[src/rtl/key_scan_pkg.sv]
// Shared types and helpers for the 4x4 keypad scanner.
// Holds the scan FSM state encoding, the row reset pattern and column decode.
// Pure declarations, no logic of its own.
package key_scan_pkg;

  typedef enum logic [1:0] {
    SCAN     = 2'd0,
    DEBOUNCE = 2'd1,
    HOLD     = 2'd2
  } state_e;

  localparam logic [3:0] ROW_INIT = 4'b1110;
  localparam int         KEY_W    = 4;

  // Column decode result: vld is set only when exactly one column is low.
  typedef struct packed {
    logic       vld;
    logic [1:0] idx;
  } col_hit_t;

  function automatic col_hit_t one_low(input logic [3:0] col);
    col_hit_t h;
    h = '0;
    case (col)
      4'b1110: begin h.vld = 1'b1; h.idx = 2'd0; end
      4'b1101: begin h.vld = 1'b1; h.idx = 2'd1; end
      4'b1011: begin h.vld = 1'b1; h.idx = 2'd2; end
      4'b0111: begin h.vld = 1'b1; h.idx = 2'd3; end
      default: h = '0;
    endcase
    return h;
  endfunction

  // Active-low row drive for a row index: ROW_INIT rotated left by idx.
  function automatic logic [3:0] row_drive(input logic [1:0] idx);
    logic [7:0] w;
    w = {ROW_INIT, ROW_INIT} << idx;
    return w[7:4];
  endfunction

endpackage

[src/rtl/key_matrix_scan_col_sync.sv]
// 4-bit two-flop synchronizer for the keypad column lines.
// Latency: 2 clocks from i_col to o_col.
// No backpressure; resets to all-ones (idle, pulled-up columns).
module col_sync (
  input  logic       i_clk,
  input  logic       i_rst_n,
  input  logic [3:0] i_col,
  output logic [3:0] o_col
);

  logic [3:0] r_meta;
  logic [3:0] r_sync;

  // Two-stage capture of the asynchronous column lines
  always_ff @(posedge i_clk or negedge i_rst_n) begin
    if (!i_rst_n) begin
      r_meta <= '1;
      r_sync <= '1;
    end else begin
      r_meta <= i_col;
      r_sync <= r_meta;
    end
  end

  assign o_col = r_sync;

endmodule

[src/rtl/key_matrix_scan.sv]
// 4x4 keypad scanner: row rotation, press/release debounce, key code output.
// Latency: press accepted DEB_CNT-1 clocks after debounce entry (plus 2-clock sync).
// No backpressure; o_key_valid is a one-cycle strobe, o_key_down a held level.
module key_matrix_scan
  import key_scan_pkg::*;
#(
  parameter int SCAN_DIV = 16,
  parameter int DEB_CNT  = 12
) (
  input  logic             i_clk,
  input  logic             i_rst_n,
  input  logic [3:0]       i_col,
  output logic [3:0]       o_row,
  output logic [KEY_W-1:0] o_key_code,
  output logic             o_key_valid,
  output logic             o_key_down
);

  localparam int DW = $clog2(SCAN_DIV - 1) + 1;
  localparam int CW = $clog2(DEB_CNT) + 1;

  logic [3:0]       w_cols;
  col_hit_t         w_hit;
  state_e           r_state;
  state_e           w_state_nxt;
  logic [DW-1:0]    r_dwell;
  logic [CW-1:0]    r_cnt;
  logic [1:0]       r_row_idx;
  logic [1:0]       r_col_idx;
  logic [3:0]       r_col_pat;
  logic [KEY_W-1:0] r_key_code;
  logic             r_key_valid;
  logic             r_key_down;
  logic             w_dwell_last;
  logic             w_cnt_full;
  logic             w_match;
  logic             w_idle;
  logic             w_accept;

  col_sync u_col_sync (
    .i_clk   (i_clk),
    .i_rst_n (i_rst_n),
    .i_col   (i_col),
    .o_col   (w_cols)
  );

  assign w_hit        = one_low(w_cols);
  assign w_dwell_last = (r_dwell == DW'(SCAN_DIV - 1));
  // r_cnt already holds DEB_CNT-1 matches, so this cycle's sample is the last one needed
  assign w_cnt_full   = (r_cnt == CW'(DEB_CNT - 1));
  assign w_match      = (w_cols == r_col_pat);
  assign w_idle       = (w_cols == 4'hF);

  // State register
  always_ff @(posedge i_clk or negedge i_rst_n) begin
    if (!i_rst_n) r_state <= SCAN;
    else          r_state <= w_state_nxt;
  end

  // Next-state decode
  always_comb begin
    w_state_nxt = r_state;
    case (r_state)
      SCAN:     if (w_dwell_last && w_hit.vld) w_state_nxt = DEBOUNCE;
      DEBOUNCE: if (!w_match)                  w_state_nxt = SCAN;
                else if (w_cnt_full)           w_state_nxt = HOLD;
      HOLD:     if (w_idle && w_cnt_full)      w_state_nxt = SCAN;
      default:                                 w_state_nxt = SCAN;
    endcase
  end

  // Output decode: accept strobe and registered outputs onto ports
  always_comb begin
    w_accept    = (r_state == DEBOUNCE) && w_match && w_cnt_full;
    o_row       = row_drive(r_row_idx);
    o_key_code  = r_key_code;
    o_key_valid = r_key_valid;
    o_key_down  = r_key_down;
  end

  // Counters, row pointer, captured key and output registers.
  // Increments only happen below the terminal value, so counters never wrap.
  always_ff @(posedge i_clk or negedge i_rst_n) begin
    if (!i_rst_n) begin
      r_dwell     <= '0;
      r_cnt       <= '0;
      r_row_idx   <= '0;
      r_col_idx   <= '0;
      r_col_pat   <= '1;
      r_key_code  <= '0;
      r_key_valid <= 1'b0;
      r_key_down  <= 1'b0;
    end else begin
      r_key_valid <= w_accept;
      case (r_state)
        SCAN: begin
          if (w_dwell_last) begin
            r_dwell <= '0;
            if (w_hit.vld) begin
              r_col_pat <= w_cols;
              r_col_idx <= w_hit.idx;
              r_cnt     <= CW'(1);
            end else begin
              r_row_idx <= r_row_idx + 2'd1;
            end
          end else begin
            r_dwell <= r_dwell + DW'(1);
          end
        end
        DEBOUNCE: begin
          if (!w_match) begin
            r_cnt     <= '0;
            r_dwell   <= '0;
            r_row_idx <= r_row_idx + 2'd1;
          end else if (w_cnt_full) begin
            r_cnt      <= '0;
            r_key_code <= {r_row_idx, r_col_idx};
            r_key_down <= 1'b1;
          end else begin
            r_cnt <= r_cnt + CW'(1);
          end
        end
        HOLD: begin
          if (!w_idle) begin
            r_cnt <= '0;
          end else if (w_cnt_full) begin
            r_cnt      <= '0;
            r_key_down <= 1'b0;
            r_row_idx  <= '0;
            r_dwell    <= '0;
          end else begin
            r_cnt <= r_cnt + CW'(1);
          end
        end
        default: begin
          r_cnt   <= '0;
          r_dwell <= '0;
        end
      endcase
    end
  end

endmodule
[config.mk]
export PLATFORM = asap7
export DESIGN_NAME = key_matrix_scan
export DESIGN_NICKNAME = d
export VERILOG_FILES = /design/src/rtl/key_scan_pkg.sv /design/src/rtl/key_matrix_scan_col_sync.sv /design/src/rtl/key_matrix_scan.sv
export SDC_FILE = /design/constraint.sdc
export NUM_CORES = 1
export LEC_CHECK = 0
export ABC_AREA = 1
export BUFFER_PORTS_ARGS = -buffer_cell BUFx4_ASAP7_75t_R
export CAP_MARGIN = 20
export CORE_ASPECT_RATIO = 1.75
export CORE_UTILIZATION = 60
export CORNER = TC
export CTS_CLUSTER_SIZE = 12
export DETAILED_ROUTE_END_ITERATION = 10
export PLACE_DENSITY = 0.91
export SETUP_SLACK_MARGIN = 50.0
export SYNTH_ARGS = -nofsm -noshare
export SYNTH_HDL_FRONTEND = slang
export SYNTH_SLANG_ARGS = --single-unit
[constraint.sdc]
# times in ps, capacitances in fF
create_clock -name i_clk -period 630 [get_ports i_clk]
set_input_delay 31.5 -clock i_clk [delete_from_list [all_inputs] [get_ports i_clk]]
set_output_delay 31.5 -clock i_clk [all_outputs]
set_load 2 [all_outputs]
==> reports/metrics.cfg <==
[synthesis]
synthDistinctLibCells=21
synth_top_area_share_pct=45.1
synth_area_leaders=DFFASRHQNx1 (45%), NAND2x1 (9.8%), OAI21x1 (7.8%)
ys_seq_area_share_pct=45.1
synth_seq_cells=34
netlist_area_sq_um=28.5
synth.avg_cell_area_sq_um=0.148
synthCells=193
synth_top_area_cell=DFFASRHQNx1
ys_warn_count=1

[setup_path]
cp.required_ps=664
r2r_cells=6
critPathKind=flip-flop to flip-flop
cp_data_arrival_time_ps=305
r2r_setup_slack_ps=359
crit_fanout=6
r2r-start=u_col_sync.o_col[3]
crit_path_start=u_col_sync.o_col[3]
endpoint_kind=flip-flop
worst_setup_path_start_kind=flip-flop
reg2reg_to=r_dwell[4]

[finish]
syn2layout_area_growth_pct=21.5
fin_cells=322
multi_input_area_sq_um=13.9
final.fill_count=219
drive_above_1_share_pct=24.2
design_area_sq_um=34.7
register_area_sq_um=12.9
antenna_cells=0
finalNetCount=261
final_cell_mix=DFFASRHQNx1 (34), TIEHIx1 (34), NAND2x1 (32)
utilization_pct=75.1

[sta]
rsz0062_at_grt=no
post-route-period-util_pct=43.1
setup_ws_ps=359
fin_tns_setup_ps=0
slew_headroom_pct=72.1
setup_viol=0
slew_violations=0
worstMarginPinSlew_ps=89.4
fin_skew_ps=5.16
hold_violations=0
holdWs_ps=6.26
layout_min_cycle_time_ps=271
fmax_ghz=3.69

[route]
first_pass_iters=2
avgViaCountPerCell=5.28
final_antenna_net_count=0
drt-initial-drc-count=34
drcViolationCount=0
wl_per_cell_um=1.26
drt_wl_total_um=405
vias=1699
wl_m3_um=239
wl_m2_um=125
wl_m4_um=27

[power_and_ir_drop]
p_per_area_nw_per_um2=6480
irDropWorstVdd_v=0.00312
total_power_mw=0.225
cellLeakagePower_nw=23.6

[global_routing]
grt_max_degree=35
grt_usage_pct=6.91
grt_pass1_wl_um=707
overflow=0
grt_pass1_vias=1682

[floorplan]
coreArea_sq_um=46.2
die_area_sq_um=80.3
die_w_um=7.21
num_io_pins=16
rows=33
start_util_pct=61.8
die_y_um=11.1

[placed_design]
dp_slack_ps=359
post-dp-hpwl_um=324
io_buffers=15
place_inst=305
place.gp.congestion=0.514
placed_area_sq_um=33.2

[cts]
cts_tree=done
numCtsBuffers=5
cts_buffer_depth=2
cts_htree_levels=2
cts_sinks=34
clkTransAtPathRegs_ps=31
cts.hold.buffers_added=6
cts_root_buf=BUFx2
postCtsSetupRepairBufs=0
clock_latency_ps=51
cts_resized=0

[hold_path]
min_path_type=input pin to asynchronous set/reset pin

[run_status]
status=finished clean

[job]
cap_violations=0

==> cell usage after synthesis <==
cell / count
TIEHIx1: 1
XOR2x2: 10
AND2x2: 5
INVx1: 31
DFFASRHQNx1: 34
NAND3x1: 13
INVx2: 3
XNOR2x2: 5
AOI21x1: 5
AND3x1: 3
OAI22x1: 2
OA21x2: 2
BUFx3: 1
NOR2x2: 3
NAND2x2: 2
BUFx6f: 1
OR3x1: 2
AO21x1: 4
NAND2x1: 32
NOR2x1: 15
OAI21x1: 19
==> layer usage <==
layer / up-vias / track usage, % / part of all wire (%)
M7: - / 0 / 0
M6: 0 / 0 / 0
M5: 0 / 2.67 / 3.0
M4: 16 / 2.39 / 6.7
M3: 62 / 15.9 / 59
M2: 938 / 12.4 / 31
M1: 683 / - / -
==> worst max-delay path, stage by stage (launching register included) <==
cell and delay, ps:
DFFASRHQNx1 88, NOR2x1 35, AND2x2 33, AOI21x1 19, INVx2 17, NAND2x1 29
OA21x2 32
==> sequential cells by signal (all words and copies together), names as in the netlist <==
register,cells
u_col_sync.r_meta,4
o_key_down,1
r_state,2
r_col_pat,4
u_col_sync.o_col,4
r_row_idx,2
r_dwell,5
o_key_code,4
r_cnt,5
r_col_idx,2
o_key_valid,1
==> power breakdown <==
group	internal, mW	switching, mW	total (mW)
Sequential	0.0690	0.0193	0.0883
Combinational	0.0476	0.0474	0.0950
Clock	0.0215	0.0201	0.0416
Total	0.138	0.0868	0.225
==> layout make-up <==
type | count | area share (%)
timing repair buffer | 24 | 6.31
sequential | 34 | 37.2
multi-input combinational | 122 | 39.9
tap | 66 | 5.55
tie | 34 | 4.29
clock buffer | 8 | 2.35
inverter | 34 | 4.41
==> how the worst max path moves through the flow <==
stage	endpoint	slack [ps]
6_report	r_dwell[4]	359
5_1_grt	r_row_idx[1]	349
4_1_cts	r_dwell[4]	359
3_5_place_dp	o_key_code[1]	359
3_3_place_gp	o_key_code[0]	362
2_1_floorplan	r_col_pat[0]	381
==> logic make-up (layout without fill, tap and decap cells) <==
group                  count (synthesis)  in the layout  synth area share (%)
XOR/XNOR                              15             15                  8.43
flip-flops                            34             34                  45.1
AO/OA/AOI/OAI                         32             32                  12.8
buffers and inverters                 36             66                  6.18
other                                  1             34                 0.153
AND/OR/NAND/NOR                       75             75                  27.3
Note: power is estimated with default switching activity, not from simulation.
